--- src/rtl/ofs_fim_pcie_ss_shims_pkg.sv ---
// Shared types for the PCIe SS RX shims: per-segment tuser layout, serializer
// FSM state and the fragment-selection helper.
package ofs_fim_pcie_ss_shims_pkg;

  localparam int TUSER_HDR_W = 16;
  localparam int MAX_SEG     = 4;

  typedef struct packed {
    logic                   hvalid;
    logic                   last_segment;
    logic [TUSER_HDR_W-1:0] hdr;
  } t_tuser_seg;

  localparam int TUSER_SEG_W = $bits(t_tuser_seg);

  typedef enum logic {
    ST_EMPTY = 1'b0,
    ST_HOLD  = 1'b1
  } t_ser_state;

  // Next fragment: lowest pending occupied segment, growing upward through
  // contiguous occupied segments; ends on last_segment or before a new header.
  function automatic logic [MAX_SEG-1:0] func_frag_mask(
    input logic [MAX_SEG-1:0] pending,
    input logic [MAX_SEG-1:0] occupied,
    input logic [MAX_SEG-1:0] hvalid,
    input logic [MAX_SEG-1:0] last
  );
    logic [MAX_SEG-1:0] mask;
    logic               started;
    logic               done;
    mask    = '0;
    started = 1'b0;
    done    = 1'b0;
    for (int s = 0; s < MAX_SEG; s++) begin
      if (!done) begin
        if (!started) begin
          if (pending[s] && occupied[s]) begin
            started = 1'b1;
            mask[s] = 1'b1;
            done    = last[s];
          end
        end else if (pending[s] && occupied[s] && !hvalid[s]) begin
          mask[s] = 1'b1;
          done    = last[s];
        end else begin
          done = 1'b1;
        end
      end
    end
    return mask;
  endfunction

endpackage

--- src/rtl/pcie_ss_axis_if.sv ---
// Segmented AXI-stream bundle used between the PCIe SS RX shims.
// Handshake: a beat transfers on a clk edge where tvalid && tready; a source
// holds tvalid and its payload stable until that edge.
interface pcie_ss_axis_if #(
  parameter int DATA_W = 512,
  parameter int USER_W = 2 * ofs_fim_pcie_ss_shims_pkg::TUSER_SEG_W
);

  logic              tvalid;
  logic              tready;
  logic              tlast;
  logic [DATA_W-1:0] tdata;
  logic [DATA_W/8-1:0] tkeep;
  logic [USER_W-1:0] tuser_vendor;

  modport source (output tvalid, tlast, tdata, tkeep, tuser_vendor, input tready);
  modport sink   (input tvalid, tlast, tdata, tkeep, tuser_vendor, output tready);

endinterface

--- src/rtl/ofs_fim_pcie_ss_rx_seg_serializer.sv ---
// Splits segmented RX beats so each output beat carries one packet fragment.
// Optional split counter: define OFS_FIM_PCIE_SS_RX_SERIALIZER_STATS_EN.
module ofs_fim_pcie_ss_rx_seg_serializer
  import ofs_fim_pcie_ss_shims_pkg::*;
#(
  parameter int NUM_OF_SEG  = 2,
  parameter int TDATA_WIDTH = 512
) (
  input  logic           clk,
  input  logic           rst_n,
  pcie_ss_axis_if.sink   stream_in,
  pcie_ss_axis_if.source stream_out,
  output logic [31:0]    stat_split_cnt,
  output t_ser_state     state_dbg
);

  localparam int SEG_DATA_W = TDATA_WIDTH / NUM_OF_SEG;
  localparam int SEG_KEEP_W = SEG_DATA_W / 8;
  localparam int KEEP_W     = TDATA_WIDTH / 8;

  t_ser_state state;
  t_ser_state state_nxt;

  logic [TDATA_WIDTH-1:0]      hold_data;
  logic [KEEP_W-1:0]           hold_keep;
  t_tuser_seg [NUM_OF_SEG-1:0] hold_user;
  logic                        hold_last;
  logic [NUM_OF_SEG-1:0]       pending;

  t_tuser_seg [NUM_OF_SEG-1:0] in_user;
  t_tuser_seg [NUM_OF_SEG-1:0] out_user;
  logic [TDATA_WIDTH-1:0]      out_data;
  logic [KEEP_W-1:0]           out_keep;
  logic [NUM_OF_SEG-1:0]       in_occ;
  logic [NUM_OF_SEG-1:0]       hold_occ;
  logic [NUM_OF_SEG-1:0]       hold_hv;
  logic [NUM_OF_SEG-1:0]       hold_ls;
  logic [NUM_OF_SEG-1:0]       frag;
  logic [MAX_SEG-1:0]          frag_w;
  logic [MAX_SEG-1:0]          rem_w;

  logic in_accept;
  logic out_accept;
  logic last_frag;
  logic in_ready;
  logic out_valid;

  assign in_user = stream_in.tuser_vendor;

  for (genvar s = 0; s < NUM_OF_SEG; s++) begin : g_seg
    assign in_occ[s]   = (|stream_in.tkeep[s*SEG_KEEP_W +: SEG_KEEP_W]) || in_user[s].hvalid;
    assign hold_occ[s] = (|hold_keep[s*SEG_KEEP_W +: SEG_KEEP_W]) || hold_user[s].hvalid;
    assign hold_hv[s]  = hold_user[s].hvalid;
    assign hold_ls[s]  = hold_user[s].last_segment;

    // Fragment segments keep their lane; everything else is blanked.
    assign out_data[s*SEG_DATA_W +: SEG_DATA_W] =
      frag[s] ? hold_data[s*SEG_DATA_W +: SEG_DATA_W] : '0;
    assign out_keep[s*SEG_KEEP_W +: SEG_KEEP_W] =
      frag[s] ? hold_keep[s*SEG_KEEP_W +: SEG_KEEP_W] : '0;
    assign out_user[s] = frag[s] ? hold_user[s] : '0;
  end

  assign frag_w = func_frag_mask(MAX_SEG'(pending), MAX_SEG'(hold_occ),
                                 MAX_SEG'(hold_hv), MAX_SEG'(hold_ls));
  assign frag      = frag_w[NUM_OF_SEG-1:0];
  assign rem_w     = MAX_SEG'(pending) & ~frag_w;
  assign last_frag = (rem_w == '0);

  assign in_accept  = stream_in.tvalid && in_ready;
  assign out_accept = out_valid && stream_out.tready;

  // State register
  always_ff @(posedge clk) begin
    if (!rst_n) state <= ST_EMPTY;
    else        state <= state_nxt;
  end

  // Next state; a beat with no occupied segment never leaves EMPTY.
  always_comb begin
    state_nxt = state;
    case (state)
      ST_EMPTY: if (in_accept && (|in_occ)) state_nxt = ST_HOLD;
      ST_HOLD:  if (out_accept && last_frag)
                  state_nxt = (in_accept && (|in_occ)) ? ST_HOLD : ST_EMPTY;
      default:  state_nxt = ST_EMPTY;
    endcase
  end

  // Outputs
  always_comb begin
    out_valid = (state == ST_HOLD);
    in_ready  = rst_n && ((state == ST_EMPTY) || (last_frag && stream_out.tready));
  end

  always_ff @(posedge clk) begin
    if (!rst_n)          pending <= '0;
    else if (in_accept)  pending <= in_occ;
    else if (out_accept) pending <= pending & ~frag;
  end

  always_ff @(posedge clk) begin
    if (in_accept) begin
      hold_data <= stream_in.tdata;
      hold_keep <= stream_in.tkeep;
      hold_user <= in_user;
      hold_last <= stream_in.tlast;
    end
  end

  assign stream_in.tready         = in_ready;
  assign stream_out.tvalid        = out_valid;
  assign stream_out.tdata         = out_data;
  assign stream_out.tkeep         = out_keep;
  assign stream_out.tuser_vendor  = out_user;
  assign stream_out.tlast         = (NUM_OF_SEG == 1) ? hold_last : (|(frag_w & MAX_SEG'(hold_ls)));
  assign state_dbg                = state;

`ifdef OFS_FIM_PCIE_SS_RX_SERIALIZER_STATS_EN
  // first_frag marks that the fragment on the output is the first of its beat.
  logic first_frag;

  always_ff @(posedge clk) begin
    if (!rst_n) begin
      first_frag     <= 1'b0;
      stat_split_cnt <= '0;
    end else begin
      if (out_accept && !first_frag) stat_split_cnt <= stat_split_cnt + 32'd1;
      if (in_accept)       first_frag <= 1'b1;
      else if (out_accept) first_frag <= 1'b0;
    end
  end
`else
  assign stat_split_cnt = '0;
`endif

endmodule
--- src/flat_wrapper.sv ---
// flat-port wrapper written by rule: the top's interface ports become plain ports
module ofs_fim_pcie_ss_rx_seg_serializer_flat import ofs_fim_pcie_ss_shims_pkg::*;
#(
  parameter int NUM_OF_SEG  = 2,
  parameter int TDATA_WIDTH = 512
)
  (clk, rst_n, stat_split_cnt, state_dbg, stream_in_tvalid, stream_in_tlast, stream_in_tdata, stream_in_tkeep, stream_in_tuser_vendor, stream_in_tready, stream_out_tvalid, stream_out_tlast, stream_out_tdata, stream_out_tkeep, stream_out_tuser_vendor, stream_out_tready);
  pcie_ss_axis_if stream_in_i ();
  pcie_ss_axis_if stream_out_i ();
  input  logic clk;
  input  logic rst_n;
  output logic [31:0] stat_split_cnt;
  output t_ser_state state_dbg;
  input wire logic [$bits(stream_in_i.tvalid)-1:0] stream_in_tvalid;
  input wire logic [$bits(stream_in_i.tlast)-1:0] stream_in_tlast;
  input wire logic [$bits(stream_in_i.tdata)-1:0] stream_in_tdata;
  input wire logic [$bits(stream_in_i.tkeep)-1:0] stream_in_tkeep;
  input wire logic [$bits(stream_in_i.tuser_vendor)-1:0] stream_in_tuser_vendor;
  output wire logic [$bits(stream_in_i.tready)-1:0] stream_in_tready;
  output wire logic [$bits(stream_out_i.tvalid)-1:0] stream_out_tvalid;
  output wire logic [$bits(stream_out_i.tlast)-1:0] stream_out_tlast;
  output wire logic [$bits(stream_out_i.tdata)-1:0] stream_out_tdata;
  output wire logic [$bits(stream_out_i.tkeep)-1:0] stream_out_tkeep;
  output wire logic [$bits(stream_out_i.tuser_vendor)-1:0] stream_out_tuser_vendor;
  input wire logic [$bits(stream_out_i.tready)-1:0] stream_out_tready;
  assign stream_in_i.tvalid = stream_in_tvalid;
  assign stream_in_i.tlast = stream_in_tlast;
  assign stream_in_i.tdata = stream_in_tdata;
  assign stream_in_i.tkeep = stream_in_tkeep;
  assign stream_in_i.tuser_vendor = stream_in_tuser_vendor;
  assign stream_in_tready = stream_in_i.tready;
  assign stream_out_tvalid = stream_out_i.tvalid;
  assign stream_out_tlast = stream_out_i.tlast;
  assign stream_out_tdata = stream_out_i.tdata;
  assign stream_out_tkeep = stream_out_i.tkeep;
  assign stream_out_tuser_vendor = stream_out_i.tuser_vendor;
  assign stream_out_i.tready = stream_out_tready;
  ofs_fim_pcie_ss_rx_seg_serializer #(.NUM_OF_SEG(NUM_OF_SEG), .TDATA_WIDTH(TDATA_WIDTH)) u_core (.clk(clk), .rst_n(rst_n), .stream_in(stream_in_i), .stream_out(stream_out_i), .stat_split_cnt(stat_split_cnt), .state_dbg(state_dbg));
endmodule
--- config.mk ---
export PLATFORM = ihp-sg13g2
export DESIGN_NAME = ofs_fim_pcie_ss_rx_seg_serializer_flat
export DESIGN_NICKNAME = d
export VERILOG_FILES = /design/src/rtl/ofs_fim_pcie_ss_shims_pkg.sv /design/src/rtl/pcie_ss_axis_if.sv /design/src/rtl/ofs_fim_pcie_ss_rx_seg_serializer.sv /design/src/flat_wrapper.sv
export SDC_FILE = /design/constraint.sdc
export NUM_CORES = 1
export LEC_CHECK = 0
export ABC_AREA = 1
export BUFFER_PORTS_ARGS = -buffer_cell sg13g2_buf_2
export CAP_MARGIN = 10
export CORE_AREA = 24 24 405 408
export CTS_BUF_LIST = sg13g2_buf_4
export CTS_CLUSTER_DIAMETER = 200
export DETAILED_ROUTE_END_ITERATION = 16
export DIE_AREA = 0 0 429 432
export MAX_ROUTING_LAYER = Metal4
export PLACE_DENSITY_LB_ADDON = 0.2
export REMOVE_ABC_BUFFERS = 1
export SLEW_MARGIN = 30
export SYNTH_ARGS = -nofsm -noshare
export SYNTH_HDL_FRONTEND = slang
export SYNTH_SLANG_ARGS = --single-unit
--- constraint.sdc ---
create_clock -name clk -period 2.9 [get_ports clk]
set_input_delay 0.145 -clock clk [delete_from_list [all_inputs] [get_ports clk]]
set_output_delay 0.145 -clock clk [all_outputs]
set_load 0.01 [all_outputs]
# After elaboration in Yosys (flattened, before gate mapping)

Index checks and enable logic that the tools add are counted.

Logic and storage cells: 56
Memories: 0
RAM bits: 0
Register bits: 615
Bits in read-only memories: 0
Latch bits: 0
Output and inout bits: 648

Shift-type cells: 0
Bitwise operators: 6
Multiplexer cells: 17
Multiply operators: 0
Add/sub/neg operators: 0
$lt $le $gt $ge: 0
Div/mod/pow operators: 0
Reductions and logical operators: 23
Equality and inequality tests: 0

Operators by type and width:

| kind                                 | number |
|---|---|
| 256-bit 2-to-1 mux                   | 2 |
| 32-bit OR reduction                  | 4 |
| 32-bit 2-to-1 mux                    | 2 |
| 18-bit 2-to-1 mux                    | 2 |
| 1-bit logical AND                    | 9 |
| 1-bit 2-to-1 mux                     | 8 |
| 1-bit logical OR                     | 5 |
| 2-bit AND                            | 2 |
| 2-bit by 4-bit AND with 4-bit output | 1 |
| 4-bit logical NOT                    | 1 |
| 2-bit 2-to-1 mux                     | 2 |
| 2-bit inverter with 4-bit output     | 1 |
| 4-bit OR reduction                   | 1 |
| 2-bit inverter                       | 1 |
| 1-bit case mux with 2 select lines   | 1 |
| 2-bit nonzero test                   | 1 |
| 2-bit OR reduction                   | 1 |
| 1-bit logical NOT                    | 1 |
| 1-bit inverter                       | 1 |

# Longest topological paths before layout

Gate-level depths: netlist (run 1).

Depth after elaboration: 18
Depth in mapped cells: 18

# Worst setup path before layout (run 1)

OpenSTA, ideal clock, no wires.

Kind: register to register
Start point: register u_core.hold_keep[22]
End point: register u_core.hold_keep[0]
Setup time: 118 ps
Data arrival time: 1331 ps
Stages on the path, launching flop included: 18
Slack: 1451 ps
Clock period less this slack: 1449 ps
Buffers on the path: 4
Path through: dfrbpq_1 -> nor2_1 -> nand2_1 -> nor2_2 -> nand2_1 -> nor2_2 -> nand2_2 -> nand3_1 -> nand2_2 -> nand2_1 -> nand2_2 -> nand2_2 -> nand3_1 -> buf_8 -> buf_16 -> buf_16 -> buf_16 -> mux2_1

Longest elaborated chain between the ends: 13

RTL lines:

| what                                     | RTL line                                 | RTL |
|---|---|---|
| start: declaration                       | ofs_fim_pcie_ss_rx_seg_serializer.sv:25  | `logic [KEEP_W-1:0] hold_keep;` |
| start signal: assignment                 | ofs_fim_pcie_ss_rx_seg_serializer.sv:105 | `hold_keep <= stream_in.tkeep;` |
| 32-bit OR reduction (*)                  | ofs_fim_pcie_ss_rx_seg_serializer.sv:52  | `assign hold_occ[s] = (\|hold_keep[s*SEG_KEEP_W +: SEG_KEEP_W]) \|\| hold_user[s].hvalid;` |
| 1-bit logical OR (*)                     | ofs_fim_pcie_ss_rx_seg_serializer.sv:52  |  |
| 1-bit logical AND (*)                    | ofs_fim_pcie_ss_shims_pkg.sv:38          | `if (pending[s] && occupied[s]) begin` |
| 1-bit 2-to-1 mux                         | ofs_fim_pcie_ss_shims_pkg.sv:38          |  |
| 1-bit 2-to-1 mux                         | ofs_fim_pcie_ss_shims_pkg.sv:37          | `if (!started) begin` |
| 1-bit 2-to-1 mux                         | ofs_fim_pcie_ss_shims_pkg.sv:36          | `if (!done) begin` |
| 2-bit inverter with 4-bit output (*)     | ofs_fim_pcie_ss_rx_seg_serializer.sv:67  | `assign rem_w = MAX_SEG'(pending) & ~frag_w;` |
| 2-bit by 4-bit AND with 4-bit output (*) | ofs_fim_pcie_ss_rx_seg_serializer.sv:67  |  |
| 4-bit logical NOT (*)                    | ofs_fim_pcie_ss_rx_seg_serializer.sv:68  | `assign last_frag = (rem_w == '0);` |
| 1-bit logical AND (*)                    | ofs_fim_pcie_ss_rx_seg_serializer.sv:93  | `in_ready = rst_n && ((state == ST_EMPTY) \|\| (last_frag && stream_out.tready));` |
| 1-bit logical OR (*)                     | ofs_fim_pcie_ss_rx_seg_serializer.sv:93  |  |
| 1-bit logical AND (*)                    | ofs_fim_pcie_ss_rx_seg_serializer.sv:93  |  |
| 1-bit logical AND (*)                    | ofs_fim_pcie_ss_rx_seg_serializer.sv:70  | `assign in_accept = stream_in.tvalid && in_ready;` |

Mark *: on every way between the ends. The rest lies on a longest branch, timed or not.
A chain may end at the register's enable or synchronous reset.

# Worst setup path after layout (run 1)

Start point: register u_core.hold_keep[12]
End point: register u_core.pending[0]

Longest elaborated chain between the ends: 14

RTL lines:

| what                                                   | RTL line                                | RTL |
|---|---|---|
| 32-bit OR reduction (*)                                | ofs_fim_pcie_ss_rx_seg_serializer.sv:52 |  |
| 1-bit logical OR (*)                                   | ofs_fim_pcie_ss_rx_seg_serializer.sv:52 |  |
| 1-bit logical AND (*)                                  | ofs_fim_pcie_ss_shims_pkg.sv:38         |  |
| 1-bit 2-to-1 mux                                       | ofs_fim_pcie_ss_shims_pkg.sv:38         |  |
| 1-bit 2-to-1 mux                                       | ofs_fim_pcie_ss_shims_pkg.sv:37         |  |
| 1-bit 2-to-1 mux                                       | ofs_fim_pcie_ss_shims_pkg.sv:36         |  |
| 2-bit inverter with 4-bit output                       | ofs_fim_pcie_ss_rx_seg_serializer.sv:67 |  |
| 2-bit by 4-bit AND with 4-bit output                   | ofs_fim_pcie_ss_rx_seg_serializer.sv:67 |  |
| 4-bit logical NOT                                      | ofs_fim_pcie_ss_rx_seg_serializer.sv:68 |  |
| 1-bit logical AND                                      | ofs_fim_pcie_ss_rx_seg_serializer.sv:93 |  |
| 1-bit logical OR                                       | ofs_fim_pcie_ss_rx_seg_serializer.sv:93 |  |
| 1-bit logical AND                                      | ofs_fim_pcie_ss_rx_seg_serializer.sv:93 |  |
| 1-bit logical AND                                      | ofs_fim_pcie_ss_rx_seg_serializer.sv:70 |  |
| 2-bit 2-to-1 mux or 2-bit nonzero test (tied branches) | --                                      |  |
| end signal: assignment                                 | ofs_fim_pcie_ss_rx_seg_serializer.sv:98 | `else if (in_accept) pending <= in_occ;` |
| end signal: assignment                                 | ofs_fim_pcie_ss_rx_seg_serializer.sv:99 | `else if (out_accept) pending <= pending & ~frag;` |
| end: declaration                                       | ofs_fim_pcie_ss_rx_seg_serializer.sv:28 | `logic [NUM_OF_SEG-1:0] pending;` |

Mark *: on every way between the ends. The rest lies on a longest branch, timed or not. The select of a mux whose other input is x is not followed.

==> metrics.md, run 1 <==
| Metric | Value |
|---|---|
| Cell total after placement | 4165 |
| Status | complete, but fails checks |
| Yosys warnings | 1 |
| Final GP Congestion | 0.814 |
| Post-Syn Area per Cell | 22.8 um2 |
| Initial Util | 0.355 |
| Switching part of the total | 0.187 |
| Filler cells | 7726 |
| Port Buffer Count | 1231 |
| Worst-Margin Slew | 0.289 ns |
| Maximum VDD drop | 3410 uV |
| Total CTS buffers | 94 |
| Hold WC Path Type | in2reg |
| Xor-xnor portion of the synthesized cell area | 0 |
| Post-synthesis compound-gate area fraction | 0.00764 |
| Fraction of synthesized area in multiplexers | 0.203 |
| Failing checks | fanout limit |
| Period utilization | 0.879 |
| Pre-antenna DRT Iters | 5 |
| # DRC | 0 |
| Layout Skew | 0.0319 ns |
| Die height | 432 um |
| Antenna violations before repair | 1 |
| Largest net degree at the start of global routing | 17 |
| Crit path cell chain | nor2_2 -> nand2_1 -> nor2b_1 -> nand2_1 -> nor2_2 -> nand2_2 -> nand3_1 -> nand2_2 -> nand2_1 -> nand2_2 -> nand2_2 -> nand3_1 -> buf_8 -> buf_1 -> nand3_1 -> nand2_1 -> dlygate4sd3_1 -> nor2_1 -> dlygate4sd3_1 |
| Commonest cells in the netlist | 615 x dfrbpq_1, 585 x nor2b_1, 570 x mux2_1 |
| Final min period | 2.55 ns |
| P per Cell Area | 267 mW/mm2 |
| Initial drt markers | 1290 |
| Sequential share of power | 0.662 |
| Via count | 24.1k |
| Fmax | 392 MHz |
| Final setup TNS | 0 ns |
| Sequential area share after synthesis | 0.590 |
| Synth area leader | dfrbpq_1 |
| Boundary Pins | 1265 |
| Post-CTS setup buffer count | 0 |
| Relative slew slack | 0.885 |
| Clk network pwr share | 0.155 |
| Fin Hold WS | 0.153 ns |
| Internal power | 16.8 mW |
| Critical Path RT | 3.32 ns |
| Layout Utilization | 0.537 |
| Worst stage delay on the critical path | 0.38 ns |
| Net switching power | 3.86 mW |
| Full die area | 0.185 mm2 |
| First-pass GRT wire length | 230000 um |
| Worst Path Class, Setup | reg2reg |
| Reg clk slew, reported paths | 0.06 ns |
| Worst Path Buf+Inv | 4 |
| Grt ovf | 0 |
| Yosys cell types | 24 |
| Pre-CTS setup slack | 0.432 ns |
| Non-Filler Instances | 4882 |
| CTS Root Cell | buf_4 |
| Row cnt | 100 |
| Logic pwr share | 0.183 |
| Final #Nets | 5496 |
| Synth top area share | 0.590 |
| Post-route setup slack | 0.352 ns |
| #FFs+latches synth | 615 |
| Number of global-route vias before repair | 25.9k |
| Core Region | 0.144 mm2 |
| Post-synthesis simple-gate area fraction | 0.132 |
| Register area | 0.0301 mm2 |
| Drt wl/cell | 34.7 um |
| Share of cells above drive strength 1 | 0.282 |
| Worst Path Arrival | 2.97 ns |
| Crit. End Element | register |
| CTS Sinks | 615 |
| Routed WL | 170000 um |
| Final Hold Fails | 0 |
| Synth top area cells | dfrbpq_1 59%, mux2_1 20%, nor2b_1 10% |
| Area growth from synthesis to layout | 51.3% |
| Crit-path slowest cell | dlygate4sd3_1 |
| Multi-input combinational cell area | 0.0175 mm2 |
| Most numerous cell in the Yosys netlist | dfrbpq_1 |
| Predominant post-synthesis flop cell | dfrbpq_1 |
| Final Power | 20.6 mW |
| Startpoint Class | register |
| Post-Syn Area | 0.0510 mm2 |
| RSZ-0062 raised after global routing | false |
| Final slew viol count | 0 |
| Max_cap viols | 0 |
| CP delay by family, top | simple AND/OR/NAND/NOR gates |
| Leak | 4800 nW |
| Crit-path max FO | 8 |
| CTS tree | done |
| Detail Route Antenna Nets | 0 |
| Later-pin clock latency in the skew report | 0.55 ns |
| Placed cell area | 0.0657 mm2 |
| Vias/cell | 4.94 |
| Final instance area | 0.0772 mm2 |
| Clock Tree Buf Depth | 3 |
| Tapcells | 0 |
| Chip width | 429 um |
| Largest family of logic cells by synthesized area | multiplexers |
| Max H-tree Level | 4 |
| Syn Inst Count | 2237 |
| Setup-failing EPs final | 0 |
| Total track usage | 0.157 |
| Pins over their fanout limit | 1 |
| HPWL Detailed | 138000 um |
layout make-up:
type | count | share of cell area
Clock inverter | 1 | 0.0000705
Timing Repair Buffer | 2080 | 0.299
Antenna cell | 1 | 0.0000705
Multi-Input combinational cell | 1374 | 0.226
Sequential cell | 615 | 0.390
Tie cell | 647 | 0.0608
Clock buffer | 97 | 0.0182
Inverter | 67 | 0.00475
per-layer routing:
layer,track usage,wire length (um),up-vias
Metal3,0.184,75800,388
Metal2,0.279,90200,11248
Metal1,-,-,12481
Metal5,-,0,-
Metal4,0.00185,3570,0
cells by family (layout without fill, tap and decap cells):
family          count (synthesis)  in the layout
compound gates                 43             43
buf+inv                       246           2245
flops                         615            615
mux                           570            570
other cells                     2            648
simple gates                  761            761
state kept, by name (all words and copies together), names as in the netlist:
register	count
u_core.hold_data	512
u_core.hold_keep	64
u_core.hold_ls	2
u_core.hold_hv	2
u_core.pending	2
u_core.state_dbg	1
u_core.hold_user	32
placed cells by master (no fill, tap or decap):
cell and n:
buf_2 1259, dlygate4sd3_1 618, dfrbpq_1 615, tiehi 615, nor2b_1 585, mux2_1 570, buf_1 194, buf_4 98
inv_1 67, nor2_1 65, nand2_1 63, tielo 32, o21ai_1 28, a21oi_1 15, nand4_1 12, nor4_1 11
buf_8 8, nand3_1 7, nor2_2 6, nand2_2 5, nor3_1 4, antennanp 1, inv_2 1, nor3_2 1
or2_1 1, and4_1 1
power by group through the flow:
| stage | Sequential, mW | Combinational (mW) | Clock (mW) |
|---|---|---|---|
| 4_1_cts | 13.7 | 3.74 | 3.25 |
| 2_1_floorplan | 13.6 | 4.91 | 0 |
| 6_report | 13.7 | 3.77 | 3.21 |
| 5_1_grt | 13.8 | 4.03 | 3.57 |
| 3_3_place_gp | 13.8 | 3.12 | 0 |
| 3_5_place_dp | 13.8 | 3.15 | 0 |
what timing repair did:
action	in CTS	in global routing
resized for setup	1	12
setup endpoints to repair	16	57
hold buffers	618	0
hold endpoints to repair	615	0
cloned	0	0
worst reg2reg max path: stages (launching register included):
cell,delay [ns]
dfrbpq_1,0.21
nor2_2,0.06
nand2_1,0.06
nor2b_1,0.07
nand2_1,0.09
nor2_2,0.08
nand2_2,0.08
nand3_1,0.07
nand2_2,0.18
nand2_1,0.08
nand2_2,0.07
nand2_2,0.05
nand3_1,0.16
buf_8,0.15
buf_1,0.11
nand3_1,0.05
nand2_1,0.04
dlygate4sd3_1,0.38
nor2_1,0.05
dlygate4sd3_1,0.36
path summary, 6_finish.rpt:
| kind | cells past startpoint | slack (ns) | startpoint | end |
|---|---|---|---|---|
| max reg2reg | 19 | 0.35 | u_core.hold_keep[12] | u_core.pending[0] |
| min reg2reg | 2 | 0.29 | u_core.hold_keep[57] | u_core.hold_keep[57] |
| min | 3 | 0.15 | stream_in_tdata[118] | u_core.hold_data[118] |
| max | 19 | 0.35 | u_core.hold_keep[12] | u_core.pending[0] |
Note: power is estimated with default switching activity, not from simulation.
==> run 2: changes to the inputs <==
--- a/config.mk
+++ b/config.mk
@@ -8,11 +8,11 @@
 export ABC_AREA = 1
 export BUFFER_PORTS_ARGS = -buffer_cell sg13g2_buf_2
 export CAP_MARGIN = 10
-export CORE_AREA = 24 24 405 408
+export CORE_AREA = 24 24 404 407
 export CTS_BUF_LIST = sg13g2_buf_4
 export CTS_CLUSTER_DIAMETER = 200
 export DETAILED_ROUTE_END_ITERATION = 16
-export DIE_AREA = 0 0 429 432
+export DIE_AREA = 0 0 428 431
 export MAX_ROUTING_LAYER = Metal4
 export PLACE_DENSITY_LB_ADDON = 0.2
 export REMOVE_ABC_BUFFERS = 1
==> constraint.sdc (replaced) <==
create_clock -name clk -period 2.9 [get_ports clk]
set_input_delay 0.58 -clock clk [delete_from_list [all_inputs] [get_ports clk]]
set_output_delay 0.58 -clock clk [all_outputs]
set_load 0.01 [all_outputs]
==> run 2 against run 1 <==
Net effect:
- utilization is 6.6 points lower
- register-to-register slack gained 0.45 ns
- power decreased by 2.8%
- die area fell by 0.46%
- setup slack worse by 0.037 ns
- first-iteration DRC count shrank 24%
- the flow still finishes with violations (fanout limit)
- final area fell by 13%
- critical endpoint is now stream_out_tdata[5]
==> metrics.md, run 2 (synthesis gave the netlist of run 1 again) <==
| Metric | Value |
|---|---|
| Status | complete, but fails checks (unchanged) |
| Failing checks | fanout limit (unchanged) |
| Port Buffer Count | 1231 (unchanged) |
| Final #Nets | 4903 (was 5496) |
| CTS Root Cell | buf_4 (unchanged) |
| Worst stage delay on the critical path | 0.20 ns (was 0.38 ns) |
| Core Region | 0.144 mm2 (about the same) |
| Final slew viol count | 0 (unchanged) |
| Startpoint Class | register (unchanged) |
| Final Hold Fails | 0 (unchanged) |
| Post-CTS setup buffer count | 0 (unchanged) |
| Final Power | 20.1 mW (was 20.6 mW) |
| Later-pin clock latency in the skew report | 0.54 ns (was 0.55 ns) |
| Tapcells | 0 (unchanged) |
| Crit path cell chain | nor2_1 -> nand2_1 -> nor2_2 -> nand2_1 -> nor2_2 -> nand2_2 -> nand2_2 -> buf_8 -> buf_2 -> buf_2 -> buf_1 -> nor2b_1 -> buf_2 (was nor2_2 -> nand2_1 -> nor2b_1 -> nand2_1 -> nor2_2 -> nand2_2 -> nand3_1 -> nand2_2 -> nand2_1 -> nand2_2 -> nand2_2 -> nand3_1 -> buf_8 -> buf_1 -> nand3_1 -> nand2_1 -> dlygate4sd3_1 -> nor2_1 -> dlygate4sd3_1) |
| Fin Hold WS | 0.222 ns (was 0.153 ns) |
| Pre-antenna DRT Iters | 4 (was 5) |
| P per Cell Area | 297 mW/mm2 (was 267 mW/mm2) |
| Non-Filler Instances | 4289 (was 4882) |
| Worst Path Class, Setup | reg2out (was reg2reg) |
| Share of cells above drive strength 1 | 0.332 (was 0.282) |
| Reg clk slew, reported paths | 0.07 ns (was 0.06 ns) |
| Hold-fix buffers, CTS | 0 (was 618) |
| Placed cell area | 0.0659 mm2 (was 0.0657 mm2) |
| Setup-failing EPs final | 0 (unchanged) |
| Routed WL | 160000 um (was 170000 um) |
| Routed length on Metal3 | 73700 um (was 75800 um) |
| Hold WC Path Type | in2reg (unchanged) |
| Vias/cell | 4.97 (was 4.94) |
| Pins over their fanout limit | 1 (unchanged) |
| RSZ-0062 raised after global routing | true (was false) |
| Post-route setup slack | 0.315 ns (was 0.352 ns) |
| Detail Route Antenna Nets | 0 (unchanged) |
| Wire length on Metal4 | 2390 um (was 3570 um) |
| Worst-Margin Slew | 0.297 ns (was 0.289 ns) |
| Critical Path RT | 2.32 ns (was 3.32 ns) |
| Die height | 431 um (was 432 um) |
| Antenna violations before repair | 1 (unchanged) |
| Area growth from synthesis to layout | 32.3% (was 51.3%) |
| Largest net degree at the start of global routing | 17 (unchanged) |
| Max reg flops | 512 (unchanged) |
| Worst Path Arrival | 2.00 ns (was 2.97 ns) |
| Total track usage | 0.148 (was 0.157) |
| Drt wl/cell | 37.4 um (was 34.7 um) |
| Boundary Pins | 1265 (unchanged) |
| Reg with most FFs | u_core.hold_data (unchanged) |
| CTS Sinks | 615 (unchanged) |
| Crit-path max FO | 8 (unchanged) |
| Fmax | 387 MHz (was 392 MHz) |
| Most common cell after layout, fill and taps aside | buf_2 (unchanged) |
| Most frequent CP cell | buf_2 |
| Pre-CTS setup slack | 0.434 ns (was 0.432 ns) |
| Number of global-route vias before repair | 23.3k (was 25.9k) |
| Max H-tree Level | 4 (unchanged) |
| Cell total after placement | 4190 (was 4165) |
| Final min period | 2.58 ns (was 2.55 ns) |
| Initial Util | 0.356 (was 0.355) |
| Relative slew slack | 0.882 (was 0.885) |
| Clock Tree Buf Depth | 3 (unchanged) |
| Max_cap viols | 0 (unchanged) |
| Initial drt markers | 976 (was 1290) |
| Final GP Congestion | 0.804 (was 0.814) |
| Multi-input combinational cell area | 0.0175 mm2 (about the same) |
| Chip width | 428 um (was 429 um) |
| Row cnt | 100 (unchanged) |
| Metal2 Wirelength | 84300 um (was 90200 um) |
| Grt ovf | 0 (unchanged) |
| # DRC | 0 (unchanged) |
| HPWL Detailed | 139000 um (was 138000 um) |
| Leak | 5130 nW (was 4800 nW) |
| Crit. End Element | output pin (was register) |
| Period utilization | 0.891 (was 0.879) |
| Commonest cells after routing, fill and taps aside | 1280 x buf_2, 615 x dfrbpq_1, 615 x tiehi (was 1259 x buf_2, 618 x dlygate4sd3_1, 615 x dfrbpq_1, 615 x tiehi, 585 x nor2b_1) |
| CTS tree | done (unchanged) |
| Filler cells | 8548 (was 7726) |
| Crit-path slowest cell | dfrbpq_1 (was dlygate4sd3_1) |
| Via count | 21.3k (was 24.1k) |
| Maximum VDD drop | 4180 uV (was 3410 uV) |
| Full die area | 0.184 mm2 (was 0.185 mm2) |
| Register area | 0.0301 mm2 (unchanged) |
| Total CTS buffers | 94 (unchanged) |
| First-pass GRT wire length | 210000 um (was 230000 um) |
| Top Registers | u_core.hold_data (512), u_core.hold_keep (64), u_core.hold_user (32) (unchanged) |
| Layout Skew | 0.0337 ns (was 0.0319 ns) |
| Final instance area | 0.0675 mm2 (was 0.0772 mm2) |
run 2: cell types whose count changed in the layout (fill, tap and decap cells not counted), moves of 5 or more:
cell	previous run	this run
buf_1	194	178
dlygate4sd3_1	618	0
buf_8	8	13
buf_2	1259	1280
buf_4	98	113
run 2: per-stage QoR:
| stage | utilization | TNS, ns |
|---|---|---|
| 6_report | 0.471 | 0 |
| 5_1_grt | 0.471 | -0.118 |
| 4_1_cts | 0.470 | 0 |
| 3_5_place_dp | 0.459 | 0 |
| 3_3_place_gp | 0.459 | 0 |
| 2_1_floorplan | - | - |
run 2: what timing repair did:
action | CTS | global route
pin swaps | 0 | 2
hold endpoints to repair | 0 | 0
gates resized for setup | 8 | 44
setup endpoints to repair | 159 | 423
run 2: area by class of cell:
class / instances / share of cell area
clock buffer: 97 / 0.0208
tie: 647 / 0.0695
sequential: 615 / 0.446
multi-input combinational: 1374 / 0.259
clock inverter: 1 / 0.0000806
antenna: 1 / 0.0000806
inverter: 67 / 0.00543
timing repair buffer: 1487 / 0.199
run 2: final timing paths:
kind / start / to / slack (ns) / cells past startpoint
setup / recovery: u_core.hold_keep[31] / stream_out_tdata[5] / 0.32 / 13
hold / removal: stream_in_tdata[300] / u_core.hold_data[300] / 0.22 / 2
setup reg to reg: u_core.hold_keep[31] / u_core.hold_data[243] / 0.80 / 17
hold reg to reg: u_core.hold_keep[42] / u_core.hold_keep[42] / 0.30 / 2
run 2: per-layer routing:
| layer | GRT usage | vias up | share of wire |
|---|---|---|---|
| Metal1 | - | 11278 | - |
| Metal2 | 0.254 | 9826 | 0.53 |
| Metal3 | 0.181 | 214 | 0.46 |
| Metal4 | 0.00107 | 0 | 0.015 |
| Metal5 | - | - | 0 |
run 2: critical path, delay by kind of cell, from the launching register on:
kind | cells | cell delay (ns)
DFF | 1 | 0.20
buffers and inverters | 5 | 0.62
and+or+nand+nor | 8 | 0.66
run 2: report_power, final:
group	internal, mW	switching [mW]
Combinational	1.98	1.23
Sequential	13.1	0.511
Clock	1.24	1.96
==> run 3: changes to the inputs <==
--- a/config.mk
+++ b/config.mk
@@ -5,14 +5,13 @@
 export SDC_FILE = /design/constraint.sdc
 export NUM_CORES = 1
 export LEC_CHECK = 0
-export ABC_AREA = 1
 export BUFFER_PORTS_ARGS = -buffer_cell sg13g2_buf_2
 export CAP_MARGIN = 10
-export CORE_AREA = 24 24 404 407
+export CORE_AREA = 24 24 413 416
 export CTS_BUF_LIST = sg13g2_buf_4
 export CTS_CLUSTER_DIAMETER = 200
 export DETAILED_ROUTE_END_ITERATION = 16
-export DIE_AREA = 0 0 428 431
+export DIE_AREA = 0 0 437 440
 export MAX_ROUTING_LAYER = Metal4
 export PLACE_DENSITY_LB_ADDON = 0.2
 export REMOVE_ABC_BUFFERS = 1
==> run 3 against run 2 <==
Net effect:
- the flow still finishes with violations (fanout limit)
- global-route usage fell by 0.64 points
- wire length fell by 0.11%
- sequential power rose by 7%
- clock skew fell by 0.00072 ns
- synthesized area fell by 1.5%
- clock-buffer cell count did not move
- non-clock buffer count fell by 1
- power rose by 17%
- final cell count fell by 3.1%
- sequential share of layout area fell by 0.92 points
- via count fell by 3.0%
- synthesized cell count fell by 6.2%
==> metrics.md, run 3 <==
| Metric | Value |
|---|---|
| Commonest cells after routing, fill and taps aside | 1221 x buf_2, 615 x tiehi, 613 x mux2_1 (was 1280 x buf_2, 615 x dfrbpq_1, 615 x tiehi) |
| Worst Path Buf+Inv | 6 (was 5) |
| Vias/cell | 4.98 (was 4.97) |
| Fmax | 368 MHz (was 387 MHz) |
| Final #Nets | 4768 (was 4903) |
| Core Region | 0.151 mm2 (was 0.144 mm2) |
| Synth top area share | 0.599 (was 0.590) |
| Total CTS buffers | 94 (unchanged) |
| RR Startpoint | u_core.hold_keep[4] (was u_core.hold_keep[31]) |
| Status | complete, but fails checks (unchanged) |
| Max reg flops | 512 (unchanged) |
| Final Hold Fails | 0 (unchanged) |
| Worst stage delay on the critical path | 0.21 ns (was 0.20 ns) |
| P per Cell Area | 339 mW/mm2 (was 297 mW/mm2) |
| Pre-CTS setup slack | 0.269 ns (was 0.434 ns) |
| Full die area | 0.192 mm2 (was 0.184 mm2) |
| Max_cap viols | 0 (unchanged) |
| HP Start | stream_in_tdata[178] (was stream_in_tdata[300]) |
| Crit-path max FO | 8 (unchanged) |
| Reg clk slew, reported paths | 0.06 ns (was 0.07 ns) |
| Metal3 GRT Util | 0.185 (was 0.181) |
| Die height | 440 um (was 431 um) |
| Via count | 20.7k (was 21.3k) |
| Period utilization | 0.938 (was 0.891) |
| Later-pin clock latency in the skew report | 0.55 ns (was 0.54 ns) |
| Critical Path RT | 2.32 ns (about the same) |
| # DRC | 0 (unchanged) |
| Yosys warnings | 1 (unchanged) |
| Largest net degree at the start of global routing | 17 (unchanged) |
| Port Buffer Count | 1231 (unchanged) |
| Chip width | 437 um (was 428 um) |
| GR Layer Usage Metal4 | 0.000558 (was 0.00107) |
| Leak | 5600 nW (was 5130 nW) |
| Area growth from synthesis to layout | 37.2% (was 32.3%) |
| Post-Syn Area | 0.0503 mm2 (was 0.0510 mm2) |
| RR Endpoint | u_core.hold_data[425] (was u_core.hold_data[243]) |
| Most numerous cell in the Yosys netlist | dfrbpq_1 (unchanged) |
| Synth area leader | dfrbpq_1 (unchanged) |
| Worst reg-to-reg setup slack | 0.55 ns (was 0.80 ns) |
| Final Power | 23.4 mW (was 20.1 mW) |
| Layout Skew | 0.0330 ns (was 0.0337 ns) |
| Number of global-route vias before repair | 22.6k (was 23.3k) |
| #FFs+latches synth | 615 (unchanged) |
| Worst Path Arrival | 2.14 ns (was 2.00 ns) |
| Global-route track usage on Metal2 | 0.230 (was 0.254) |
| First-pass GRT wire length | 210000 um (about the same) |
| Predominant post-synthesis flop cell | dfrbpq_1 (unchanged) |
| Final slew viol count | 0 (unchanged) |
| CTS Sinks | 615 (unchanged) |
| Commonest cells in the netlist | 615 x dfrbpq_1, 613 x mux2_1, 612 x and2_1 (was 615 x dfrbpq_1, 585 x nor2b_1, 570 x mux2_1) |
| Tapcells | 0 (unchanged) |
| Clock Tree Buf Depth | 3 (unchanged) |
| Maximum VDD drop | 6340 uV (was 4180 uV) |
| Filler cells | 9050 (was 8548) |
| Initial drt markers | 1093 (was 976) |
| Detail Route Antenna Nets | 0 (unchanged) |
| Pre-antenna DRT Iters | 5 (was 4) |
| Startpoint Class | register (unchanged) |
| Post-route setup slack | 0.180 ns (was 0.315 ns) |
| Final min period | 2.72 ns (was 2.58 ns) |
| Worst-Margin Slew | 0.319 ns (was 0.297 ns) |
| Post-Syn Area per Cell | 24.0 um2 (was 22.8 um2) |
| Final GP Congestion | 0.820 (was 0.804) |
| Crit-path slowest cell | dfrbpq_1 (unchanged) |
| Worst Path Class, Setup | reg2out (unchanged) |
| HPWL Detailed | 138000 um (was 139000 um) |
| Fin Hold WS | 0.215 ns (was 0.222 ns) |
| Grt peak-use layer | Metal2 (unchanged) |
| Antenna violations before repair | 2 (was 1) |
| Crit. End Element | output pin (unchanged) |
| Most common cell after layout, fill and taps aside | buf_2 (unchanged) |
| CTS tree | done (unchanged) |
| Total track usage | 0.142 (was 0.148) |
| Grt ovf | 0 (unchanged) |
| Setup-failing EPs final | 0 (unchanged) |
| Layout Utilization | 0.456 (was 0.471) |
| Hold endpoint | u_core.hold_data[178] (was u_core.hold_data[300]) |
| CTS Root Cell | buf_4 (unchanged) |
| RSZ-0062 raised after global routing | true (unchanged) |
| Crit path cell chain | nor4_2 -> nand4_1 -> buf_2 -> or3_1 -> a221oi_1 -> buf_4 -> buf_16 -> buf_4 -> buf_8 -> and2_1 -> buf_2 (was nor2_1 -> nand2_1 -> nor2_2 -> nand2_1 -> nor2_2 -> nand2_2 -> nand2_2 -> buf_8 -> buf_2 -> buf_2 -> buf_1 -> nor2b_1 -> buf_2) |
| Initial Util | 0.332 (was 0.356) |
| Max H-tree Level | 4 (unchanged) |
| Reg with most FFs | u_core.hold_data (unchanged) |
| Failing checks | fanout limit (unchanged) |
| Drt wl/cell | 38.6 um (was 37.4 um) |
| Top Registers | u_core.hold_data (512), u_core.hold_keep (64), u_core.hold_user (32) (unchanged) |
| Yosys cell types | 29 (was 24) |
| CP delay by family, top | buffers and inverters (was simple AND/OR/NAND/NOR gates) |
| Routed WL | 160000 um (about the same) |
| Worst Hold Depth | 2 (unchanged) |
| Syn Inst Count | 2099 (was 2237) |
| Sequential area share after synthesis | 0.599 (was 0.590) |
| Pins over their fanout limit | 1 (unchanged) |
| Relative slew slack | 0.873 (was 0.882) |
| Reg2Reg Depth | 12 (was 17) |
| Hold WC Path Type | in2reg (unchanged) |
| Boundary Pins | 1265 (unchanged) |
| Row cnt | 103 (was 100) |
| Synth top area cells | dfrbpq_1 60%, mux2_1 22%, and2_1 11% (was dfrbpq_1 59%, mux2_1 20%, nor2b_1 10%) |
| Share of cells above drive strength 1 | 0.355 (was 0.332) |
-- run 3: report_power, final --
part           internal, mW  total, mW  switching, mW
Clock                  1.24       3.24           1.99
Sequential             13.9       14.6          0.753
Combinational          3.20       5.56           2.36
-- run 3: area by class of cell --
type                    count  area [um2]  share of cell area
flip-flops and latches    615       30100               0.437
clock buffers              97        1410              0.0204
clock inverters             1        5.44           0.0000789
repair buffers           1486       15100               0.219
inverters                   6        32.7            0.000473
tie cells                 647        4700              0.0681
diodes                      2        10.9            0.000158
multi-input cells        1301       17600               0.255
-- run 3: worst reg2reg max path: stages, from the launching register on --
cell and delay (ns):
dfrbpq_1 0.21, nor4_2 0.17, nand4_1 0.14, buf_2 0.11, buf_1 0.09, nor4_2 0.16
nor3_1 0.07, a221oi_1 0.29, buf_4 0.22, buf_1 0.14, buf_2 0.18, buf_1 0.24
mux2_1 0.21
-- run 3: kinds of logic after synthesis --
| kind of cell | after synthesis | synth area share |
|---|---|---|
| AO/OA/AOI/OAI | 10 | 0.00227 |
| buffers and inverters | 181 | 0.0535 |
| flip-flops | 615 | 0.599 |
| multiplexers | 613 | 0.221 |
| other | 2 | 0.000289 |
| AND/OR/NAND/NOR | 678 | 0.124 |
-- run 3: worst max path at each step --
stage | endpoint | depth (start not counted) | start
2_1_floorplan | u_core.hold_data[0] | 6 | u_core.hold_keep[3]
3_3_place_gp | stream_out_tdata[451] | 10 | u_core.hold_keep[8]
3_5_place_dp | stream_out_tdata[451] | 10 | u_core.hold_keep[8]
4_1_cts | stream_out_tdata[445] | 11 | u_core.hold_keep[3]
5_1_grt | stream_out_tdata[417] | 12 | u_core.hold_keep[4]
6_report | stream_out_tdata[505] | 11 | u_core.hold_keep[4]
-- run 3: stage by stage --
stage          cells  cell area (um2)  setup TNS [ns]
5_1_grt         4155            69000          -18.52
3_3_place_gp    4044            65500               0
2_1_floorplan   2569            52300               -
6_report        4155            69000               0
4_1_cts         4148            67100       -0.000352
3_5_place_dp    4044            65500               0
-- run 3: what timing repair did --
item                       4_1_cts  5_1_grt
setup buffers                    6        5
pin swaps                        4       24
gates resized for setup         36      225
hold buffers                     0        0
setup endpoints to repair      539      549
-- run 3: per-layer routing --
layer   routed length [um]  up-vias
Metal1                   -    10991
Metal2               79900     9513
Metal3               78800      175
Metal4                1510        0
Metal5                   0        -
